File: src/rtl/screen_transform_stream.sv
// Streams N-axis binary16 positions to clamped integer pixel coordinates.
// Stages: fp16 multiply, fp16 add, truncate/clamp, output FIFO (accept-to-FIFO latency 4).

module screen_transform_stream #(
    parameter int unsigned DIMS       = 2,
    parameter int unsigned TAG_W      = 12,
    parameter int unsigned COORD_W    = 16,
    parameter int unsigned FIFO_DEPTH = 8,
    parameter logic [DIMS*16-1:0] RESET_SCALE  = {16'h4D00, 16'h49A0},  // x 20.0, y 11.25
    parameter logic [DIMS*16-1:0] RESET_OFFSET = {16'h5900, 16'h55A0},  // x 160.0, y 90.0
    parameter logic [DIMS-1:0]    RESET_FLIP   = 2'b01,
    parameter logic [DIMS*COORD_W-1:0] SCREEN_MAX = {16'd319, 16'd179}
) (
    input  logic                    clk_in,
    input  logic                    rst_n,
    input  logic [DIMS*16-1:0]      pos_in,
    input  logic [TAG_W-1:0]        tag_in,
    input  logic                    in_valid,
    output logic                    in_ready,
    input  logic [DIMS*16-1:0]      cfg_scale,
    input  logic [DIMS*16-1:0]      cfg_offset,
    input  logic [DIMS-1:0]         cfg_flip,
    input  logic                    cfg_valid,
    output logic                    cfg_ready,
    output logic [DIMS*COORD_W-1:0] coord_out,
    output logic [TAG_W-1:0]        tag_out,
    output logic [DIMS-1:0]         oob_out,
    output logic                    out_valid,
    input  logic                    out_ready
);

    localparam int unsigned PW = $clog2(FIFO_DEPTH);
    localparam int unsigned EW = DIMS*COORD_W + TAG_W + DIMS;
    localparam logic [PW+1:0] DEPTH_C = (PW+2)'(FIFO_DEPTH);

    // Magnitude as fixed point with LSB weight 2^-24 (exact for all finite fp16).
    function automatic logic [39:0] to_fix(input logic [15:0] h);
        if (h[14:10] == 5'd0) return {30'b0, h[9:0]};
        return {29'b0, 1'b1, h[9:0]} << (h[14:10] - 5'd1);
    endfunction

    // Round-to-nearest-even multiply; subnormal inputs and underflowing results flush to zero.
    function automatic logic [15:0] fp16_mul(input logic [15:0] a, input logic [15:0] b);
        logic a_nan, b_nan, a_inf, b_inf, a_zero, b_zero, s, g, st;
        logic [21:0] prod;
        logic [9:0]  man;
        logic [14:0] enc;
        int e;
        s      = a[15] ^ b[15];
        a_nan  = (a[14:10] == 5'h1F) && (a[9:0] != 10'd0);
        b_nan  = (b[14:10] == 5'h1F) && (b[9:0] != 10'd0);
        a_inf  = (a[14:10] == 5'h1F) && (a[9:0] == 10'd0);
        b_inf  = (b[14:10] == 5'h1F) && (b[9:0] == 10'd0);
        a_zero = (a[14:10] == 5'd0);
        b_zero = (b[14:10] == 5'd0);
        if (a_nan || b_nan || (a_inf && b_zero) || (b_inf && a_zero)) return 16'h7E00;
        if (a_inf || b_inf) return {s, 15'h7C00};
        if (a_zero || b_zero) return {s, 15'h0000};
        prod = {11'b0, 1'b1, a[9:0]} * {11'b0, 1'b1, b[9:0]};
        e    = int'(a[14:10]) + int'(b[14:10]) - 15;
        if (prod[21]) begin
            man = prod[20:11];
            g   = prod[10];
            st  = |prod[9:0];
            e   = e + 1;
        end else begin
            man = prod[19:10];
            g   = prod[9];
            st  = |prod[8:0];
        end
        if (e >= 31) return {s, 15'h7C00};
        if (e <= 0) return {s, 15'h0000};
        enc = {e[4:0], man} + 15'(g & (st | man[0]));
        return {s, enc};
    endfunction

    // Exact fixed-point sum, then a single round-to-nearest-even back to fp16.
    function automatic logic [15:0] fp16_add(input logic [15:0] a, input logic [15:0] b);
        logic a_nan, b_nan, a_inf, b_inf, s, g, st;
        logic signed [41:0] fa, fb, sum;
        logic [41:0] mag;
        logic [10:0] sig;
        int p, sh;
        a_nan = (a[14:10] == 5'h1F) && (a[9:0] != 10'd0);
        b_nan = (b[14:10] == 5'h1F) && (b[9:0] != 10'd0);
        a_inf = (a[14:10] == 5'h1F) && (a[9:0] == 10'd0);
        b_inf = (b[14:10] == 5'h1F) && (b[9:0] == 10'd0);
        if (a_nan || b_nan || (a_inf && b_inf && (a[15] != b[15]))) return 16'h7E00;
        if (a_inf) return a;
        if (b_inf) return b;
        fa  = $signed({2'b00, to_fix(a)});
        fb  = $signed({2'b00, to_fix(b)});
        if (a[15]) fa = -fa;
        if (b[15]) fb = -fb;
        sum = fa + fb;
        s   = sum[41];
        mag = s ? 42'(-sum) : 42'(sum);
        p   = 0;
        for (int i = 0; i < 42; i++) if (mag[i]) p = i;
        if (p <= 10) return {s, mag[14:0]};  // exact: subnormal or smallest binade
        sh  = p - 10;
        sig = 11'(mag >> sh);
        g   = |(mag & (42'd1 << (sh - 1)));
        st  = |(mag & ((42'd1 << (sh - 1)) - 42'd1));
        if (sh >= 30) return {s, 15'h7C00};
        return {s, 15'(sh << 10) + 15'(sig) + 15'(g & (st | sig[0]))};
    endfunction

    // Returns {oob, coord}: truncate toward zero, then clamp to [0, max_v].
    function automatic logic [COORD_W:0] clamp_axis(input logic [15:0] h,
                                                    input logic [COORD_W-1:0] max_v);
        logic [15:0] ip;
        if (h[14:10] == 5'h1F) begin
            if (h[9:0] != 10'd0 || h[15]) return {1'b1, {COORD_W{1'b0}}};
            return {1'b1, max_v};
        end
        ip = 16'(to_fix(h) >> 24);
        if (h[15] && ip != 16'd0) return {1'b1, {COORD_W{1'b0}}};
        if (32'(ip) > 32'(max_v)) return {1'b1, max_v};
        return {1'b0, COORD_W'(ip)};
    endfunction

    logic [DIMS*16-1:0]      scale_q, offset_q, prod_q, prod_d, sum_q, sum_d;
    logic [DIMS-1:0]         flip_q, oob_q, oob_d;
    logic [DIMS*COORD_W-1:0] coord_q, coord_d;
    logic [TAG_W-1:0]        tag1_q, tag2_q, tag3_q;
    logic                    v1_q, v2_q, v3_q, cfg_pending_q;
    logic [PW-1:0]           wptr_q, rptr_q;
    logic [PW:0]             cnt_q;
    logic [EW-1:0]           mem [FIFO_DEPTH];
    logic [1:0]              inflight;
    logic [PW+1:0]           credits;
    logic                    accept, pop, cfg_load;

    always_comb begin
        prod_d  = '0;
        sum_d   = '0;
        coord_d = '0;
        oob_d   = '0;
        for (int i = 0; i < DIMS; i++) begin
            prod_d[16*i +: 16] = fp16_mul(pos_in[16*i +: 16] ^ {flip_q[i], 15'b0},
                                          scale_q[16*i +: 16]);
            sum_d[16*i +: 16]  = fp16_add(prod_q[16*i +: 16], offset_q[16*i +: 16]);
            {oob_d[i], coord_d[COORD_W*i +: COORD_W]} =
                clamp_axis(sum_q[16*i +: 16], SCREEN_MAX[COORD_W*i +: COORD_W]);
        end
    end

    // Credits cover every beat in flight, so the FIFO can never overflow and nothing stalls.
    always_comb begin
        inflight  = {1'b0, v1_q} + {1'b0, v2_q} + {1'b0, v3_q};
        credits   = (PW+2)'(cnt_q) + (PW+2)'(inflight);
        in_ready  = (credits < DEPTH_C) && !cfg_pending_q && !cfg_valid;
        cfg_ready = (inflight == 2'd0);
        cfg_load  = cfg_valid && cfg_ready;
        accept    = in_valid && in_ready;
        out_valid = (cnt_q != '0);
        pop       = out_valid && out_ready;
        {coord_out, tag_out, oob_out} = out_valid ? mem[rptr_q] : '0;
    end

    always_ff @(posedge clk_in or negedge rst_n) begin
        if (!rst_n) begin
            scale_q       <= RESET_SCALE;
            offset_q      <= RESET_OFFSET;
            flip_q        <= RESET_FLIP;
            cfg_pending_q <= 1'b0;
            {v1_q, v2_q, v3_q}       <= '0;
            {tag1_q, tag2_q, tag3_q} <= '0;
            prod_q  <= '0;
            sum_q   <= '0;
            coord_q <= '0;
            oob_q   <= '0;
            wptr_q  <= '0;
            rptr_q  <= '0;
            cnt_q   <= '0;
        end else begin
            v1_q    <= accept;
            v2_q    <= v1_q;
            v3_q    <= v2_q;
            tag1_q  <= tag_in;
            tag2_q  <= tag1_q;
            tag3_q  <= tag2_q;
            prod_q  <= prod_d;
            sum_q   <= sum_d;
            coord_q <= coord_d;
            oob_q   <= oob_d;
            cfg_pending_q <= cfg_valid && !cfg_ready;
            if (cfg_load) begin
                scale_q  <= cfg_scale;
                offset_q <= cfg_offset;
                flip_q   <= cfg_flip;
            end
            if (v3_q) wptr_q <= wptr_q + PW'(1);
            if (pop) rptr_q <= rptr_q + PW'(1);
            cnt_q <= cnt_q + (PW+1)'(v3_q) - (PW+1)'(pop);
        end
    end

    always_ff @(posedge clk_in) begin
        if (v3_q) mem[wptr_q] <= {coord_q, tag3_q, oob_q};
    end

endmodule
File: config.mk
export PLATFORM = asap7
export DESIGN_NAME = screen_transform_stream
export DESIGN_NICKNAME = d
export VERILOG_FILES = /design/src/rtl/screen_transform_stream.sv
export SDC_FILE = /design/constraint.sdc
export NUM_CORES = 2
export LEC_CHECK = 0
export BUFFER_PORTS_ARGS = -buffer_cell BUFx2_ASAP7_75t_R
export CORE_MARGIN = 0.5
export CORE_UTILIZATION = 53
export CORNER = TC
export CTS_BUF_LIST = BUFx16f_ASAP7_75t_R
export DETAILED_ROUTE_END_ITERATION = 6
export GPL_TIMING_DRIVEN = 0
export PLACE_DENSITY = 0.81
export SKIP_CTS_REPAIR_TIMING = 1
export SYNTH_ARGS = -nofsm -noshare
export SYNTH_HDL_FRONTEND = slang
export SYNTH_SLANG_ARGS = --single-unit
export TNS_END_PERCENT = 20
File: constraint.sdc
# times in ps, capacitances in fF
create_clock -name clk_in -period 3290 [get_ports clk_in]
set_input_delay 822.5 -clock clk_in [delete_from_list [all_inputs] [get_ports clk_in]]
set_output_delay 822.5 -clock clk_in [all_outputs]
set_load 5 [all_outputs]
Yosys cells after proc, flatten, opt, wreduce, memory -nomap -nowiden

Memory sizes are Yosys's and may differ from the RTL's.
Cells that the tools add are included.

Bits in registers: 214
RAM bits: 368
Input port bits: 115
Output and inout port bits: 49
Word-level logic and storage cells: 518
Memories: 1

Memory list:

| memory | words | bits a word | rd ports | clocked after memory_dff | write ports | RTL line | RTL |
|---|---|---|---|---|---|---|---|
| mem    | 8     | 46          | 1        | 0                        | 1           | 130      | `logic [EW-1:0] mem [FIFO_DEPTH];` |

Add/subtract/negate cells: 39
$mul: 2
Magnitude comparators: 11
Equality and inequality tests: 12
Shift operators: 10
Muxes and demuxes: 319
Bitwise gates (word level): 16
Reduce and logical (&&, ||, !) cells: 91

Operator list:

| cell                  | count |
|---|---|
| $mux 32               | 94 |
| $mux 40               | 26 |
| $mux 42               | 18 |
| $mux 16               | 40 |
| $mux 17               | 16 |
| $shl 11x5->40         | 6 |
| $and 42x42->42        | 4 |
| $neg 40->42           | 4 |
| $reduce_or 42->1      | 4 |
| $ge 32x6->1 const B   | 4 |
| $mux 1                | 116 |
| $reduce_bool 10->1    | 10 |
| $add 42x42->42        | 2 |
| $neg 42->42           | 2 |
| $shl 1x32->42 const A | 2 |
| $shr 42x32->11        | 2 |
| $sub 42x1->42 const B | 2 |
| $logic_not 10->1      | 8 |
| $mux 10               | 8 |
| $le 32x1->1 const B   | 2 |
| $le 32x5->1 const B   | 2 |
| $sub 32x2->32 const B | 2 |
| $sub 32x5->32 const B | 2 |
| $add 15x1->15         | 4 |
| other kinds (31)      | 120 |

Longest topological paths before layout

Word-level depth: 82
Depth in mapped cells: 49
Depth with buffers taken out: 46

Least setup slack after synthesis

OpenSTA, ideal clock, no wires.

Path type: input to register
Start point: input port pos_in[0]
End point: register prod_q[14]
Library setup time: 8.5 ps
Arrival time: 2,122.8 ps
Required time: 3,281.5 ps
Path slack: 1,158.7 ps
Cell stages on the path: 47
Path buffers: 2
Path through: BUFx2 -> AND2x2 -> FAx1 -> OR2x2 -> INVx1 -> FAx1 -> XOR2x2 -> FAx1 -> FAx1 -> INVx1 -> FAx1 -> INVx1 -> MAJx2 -> MAJx2 -> FAx1 -> FAx1 -> INVx1 -> FAx1 -> [... 11 more ...] -> AOI211x1 -> INVx1 -> OAI22x1 -> NOR2x1 -> OA21x2 -> BUFx2 -> NOR2x1 -> OA211x2 -> AND2x2 -> AND3x1 -> AND3x1 -> AND2x2 -> AND3x1 -> AND3x1 -> MAJx2 -> XNOR2x2 -> AO21x1 -> AO21x1

Word-level cells in the longest chain between the ends: 17
Elaborated cells on any way between the ends: 55
Those cells by class: add/sub (1); mul (1); order compare (2); mux (37); bitwise (3); reduce/logical (11)

Ends and longest elaborated chain:

| element              | RTL line | RTL |
|---|---|---|
| start, declared      | 16       | `input logic [DIMS*16-1:0] pos_in,` |
| $xor 16x16->16 (*)   | 141      | `prod_d[16*i +: 16] = fp16_mul(pos_in[16*i +: 16] ^ {flip_q[i], 15'b0},` |
| $mul 11x11->22       | 59       | `prod = {11'b0, 1'b1, a[9:0]} * {11'b0, 1'b1, b[9:0]};` |
| $mux 32              | 61       | `if (prod[21]) begin` |
| $mux 32              | 59       |  |
| $mux 32              | 58       | `if (a_zero \|\| b_zero) return {s, 15'h0000};` |
| $mux 32              | 57       | `if (a_inf \|\| b_inf) return {s, 15'h7C00};` |
| $le 32x1->1          | 72       | `if (e <= 0) return {s, 15'h0000};` |
| $mux 1 (2 in a row)  | 72       |  |
| $mux 1               | 59       |  |
| $mux 1               | 58       |  |
| $mux 1               | 57       |  |
| $mux 16              | 73       | `enc = {e[4:0], man} + 15'(g & (st \| man[0]));` |
| $mux 16              | 72       |  |
| $mux 16              | 59       |  |
| $mux 16              | 58       |  |
| $mux 16 (*)          | 57       |  |
| named net prod_d[14] | 123      | `logic [DIMS*16-1:0] scale_q, offset_q, prod_q, prod_d, sum_q, sum_d;` |
| end signal, assigned | 184      | `prod_q <= prod_d;` |
| end, declared        | 123      |  |

The timed path passes the listed nets; every way through them passes the cells marked *. The select of a mux whose other input is x is not followed.
A chain may end at the register's enable or synchronous reset.

Final worst setup path

Start point: input port pos_in[1]
End point: register prod_q[14]

Same word-level chain as after synthesis.

==> run summary <==
Maxcap violations -> 0
Fin crit period -> 2180 ps
Clock slew at reported path FFs -> 17 ps
Post-route ant nets -> 0
Worst Setup Start Kind -> input port
Row count -> 151
CP startpoint -> pos_in[1]
Number of synthesized register bits -> 447
Slowest CP cell -> FAx1
Ys flop type -> DFFHQNx1
Vias -> 73,620
Crit-path max FO -> 10
Antenna diodes -> 0
Die Y-Extent -> 42.0 microns
First-pass GRT wire length -> 34.2 mm
H-tree depth -> 1
Vias per inst -> 8.81
Crit Path Category -> input port to register
Worst Tran Pin Value -> 179 ps
Worst skew pair latency -> 88 ps
Reg2Reg Launch Point -> prod_q[15]$_DFF_PN0_
CP Data Arrival Time -> 2254 ps
DPL Wire Length -> 18.2 mm
Critical path required time -> 3364 ps
Post-Syn Area per Cell -> 0.118 sq um
GRT Total Usage -> 14.7%
Synthesized area -> 892 sq um
YS warnings -> 1
Max Clk Rate -> 459 MHz
CTS tree -> done
Sink Count -> 447
Final wirelength -> 22.5 mm
Total negative slack -> 0 ps
Vias in the first global route -> 65,378
CTS Buffer Depth -> 3
Layout net count -> 8,244
CP endpoint kind -> register
Port Buffers -> 146
CTS buffer count -> 27
Worst Skew -> 12.1 ps
Status -> finished, final reports clean
Final hold vios -> 0
Wire per inst -> 2.69 microns
Effective utilization at floorplan -> 53.4%
Seq/Total Area, Yosys -> 16.6%
CP dominant cell by count -> FAx1
Largest net degree at the start of global routing -> 63
Slew headroom -> 44.1%
Grt total ovfl -> 0
Full die area -> 1770 sq um
Post-Syn Instances -> 7,571
Synth unique cells -> 62
Clock Tree Root -> BUFx16f
Hold WC Path Type -> register to register
Setup violations, final -> 0
HP Start -> tag2_q[2]$_DFF_PN0_
Gpl congestion -> 0.670
P&R area growth vs syn -> 5.05%
Fraction of registers with async set/reset -> 44.5%
Layout cell share with drive strength beyond 1 -> 41.2%
Worst stage delay on the critical path -> 74 ps
Die W -> 42.0 microns
First DRT Iteration DRCs -> 1,973
Detailed-router iteration count before antenna repair -> 7
Core region area -> 1670 sq um
DRC viols -> 0
RSZ-0062 raised after global routing -> no
Slew Viols, Final -> 0
I/O pin cnt -> 164
Tcrit/Tclk final -> 66.3%
==> flip-flops by register name (all words and copies together) (netlist names), 3 cells and up <==
name	count
coord_q	17
tag2_q	12
tag1_q	12
rptr_q	3
wptr_q	3
cnt_q	4
scale_q	32
tag3_q	12
sum_q	32
offset_q	32
prod_q	32
mem	248
==> final timing paths <==
kind	endpoint	slack (ps)	cells past startpoint
worst max-delay path	prod_q[14]$_DFF_PN0_	1110	48
worst min-delay path	tag3_q[2]$_DFF_PN0_	42	1
worst max register to register	sum_q[9]$_DFF_PN0_	1658	41
worst min register to register	tag3_q[2]$_DFF_PN0_	42	1
max in group asynchronous	cnt_q[1]$_DFF_PN0_	2362	3
min in group asynchronous	prod_q[9]$_DFF_PN0_	736	1
==> cell families (layout without fill, tap and decap cells) <==
kind of cell | count (synthesis) | count (layout) | share of synthesized area (%)
buf+inv | 1095 | 1294 | 7.21
xor+xnor | 595 | 595 | 10.7
flops | 447 | 447 | 16.6
fa+ha+maj | 258 | 258 | 5.17
compound gates | 2233 | 2233 | 29.8
simple gates | 2941 | 2941 | 30.6
other cells | 2 | 214 | 0.00981
==> area by class of cell <==
class	instances	area [sq um]
Clock inverter	21	3.40
Buffer	491	37.9
Timing Repair Buffer	149	12.0
Clock buffer	29	9.30
Tap cell	378	11.0
Sequential cell	447	148
Multi-Input combinational cell	6027	680
Tie cell	214	9.36
Fill cell	8391	734
Inverter	604	26.5
==> layer usage <==
| metal | track usage (%) | wire, microns |
|---|---|---|
| M2 | 33.2 | 7130 |
| M6 | 0 | 20 |
| M7 | 0 | 0 |
| M4 | 3.65 | 3200 |
| M5 | 2.69 | 751 |
| M3 | 31.8 | 11400 |
==> cell usage in the layout (no fill, tap or decap), types with 106 or more instances in the layout <==
master,instances
NOR2x1,287
OR2x2,277
DFFASRHQNx1,199
AND4x1,142
NAND2x1,621
DFFHQNx1,248
AND2x2,591
INVx1,603
BUFx2,572
AOI21x1,220
OA21x2,405
XOR2x2,216
AND3x1,335
OR3x1,372
OAI21x1,106
AO21x1,601
XNOR2x2,371
TIEHIx1,199
FAx1,168
OA211x2,383
==> cell usage after synthesis (30+ instances only) <==
cell / n / area [sq um]
BUFx3: 42 / 3.67
OA22x2: 43 / 6.27
AND3x1: 335 / 29.3
OR2x2: 277 / 24.2
AND5x1: 57 / 6.65
FAx1: 168 / 34.3
NAND2x1: 621 / 54.3
OA211x2: 383 / 44.7
XNOR2x2: 371 / 59.5
AOI211x1: 48 / 8.40
MAJx2: 90 / 11.8
OR4x1: 104 / 10.6
AOI22x1: 30 / 4.37
OAI21x1: 106 / 12.4
AND2x2: 591 / 51.7
NOR2x1: 287 / 25.1
OA31x2: 38 / 8.31
DFFASRHQNx1: 199 / 75.4
OR3x1: 372 / 32.5
INVx1: 601 / 26.3
AO22x1: 52 / 6.82
DFFHQNx1: 248 / 72.3
AO21x1: 601 / 52.6
AO221x1: 61 / 8.89
OR5x1: 31 / 3.62
AO211x2: 41 / 9.56
NAND3x1: 47 / 7.54
NOR3x1: 45 / 7.22
BUFx2: 427 / 31.1
AO32x1: 56 / 6.53
AOI21x1: 220 / 25.7
AND4x1: 142 / 14.5
AO31x2: 73 / 17.0
OA21x2: 405 / 41.3
XOR2x2: 216 / 34.6
==> critical path: cells and delay by family <==
family / cells / cell delay (ps)
adder cells (fa/ha/maj): 13 / 523
AO/OA/AOI/OAI: 13 / 301
XOR/XNOR: 2 / 79
AND/OR/NAND/NOR: 9 / 262
buffers and inverters: 11 / 257
==> per-stage QoR <==
step	cells	cell area (sq um)	setup WS, ps	utilization, %	hold WS, ps
6_report	8360	937	1110	56.1	42.4
5_1_grt	8360	937	1056	56.1	44.1
4_1_cts	8360	937	1114	56.1	41.3
3_5_place_dp	8310	924	1028	55.3	47.2
3_3_place_gp	8307	923	1050	55.2	47.2
2_1_floorplan	7783	901	1159	-	46.6
Power is left out: the tool's default activity adds up to more than one toggle a clock period on the data nets, which glitch-free logic cannot reach.
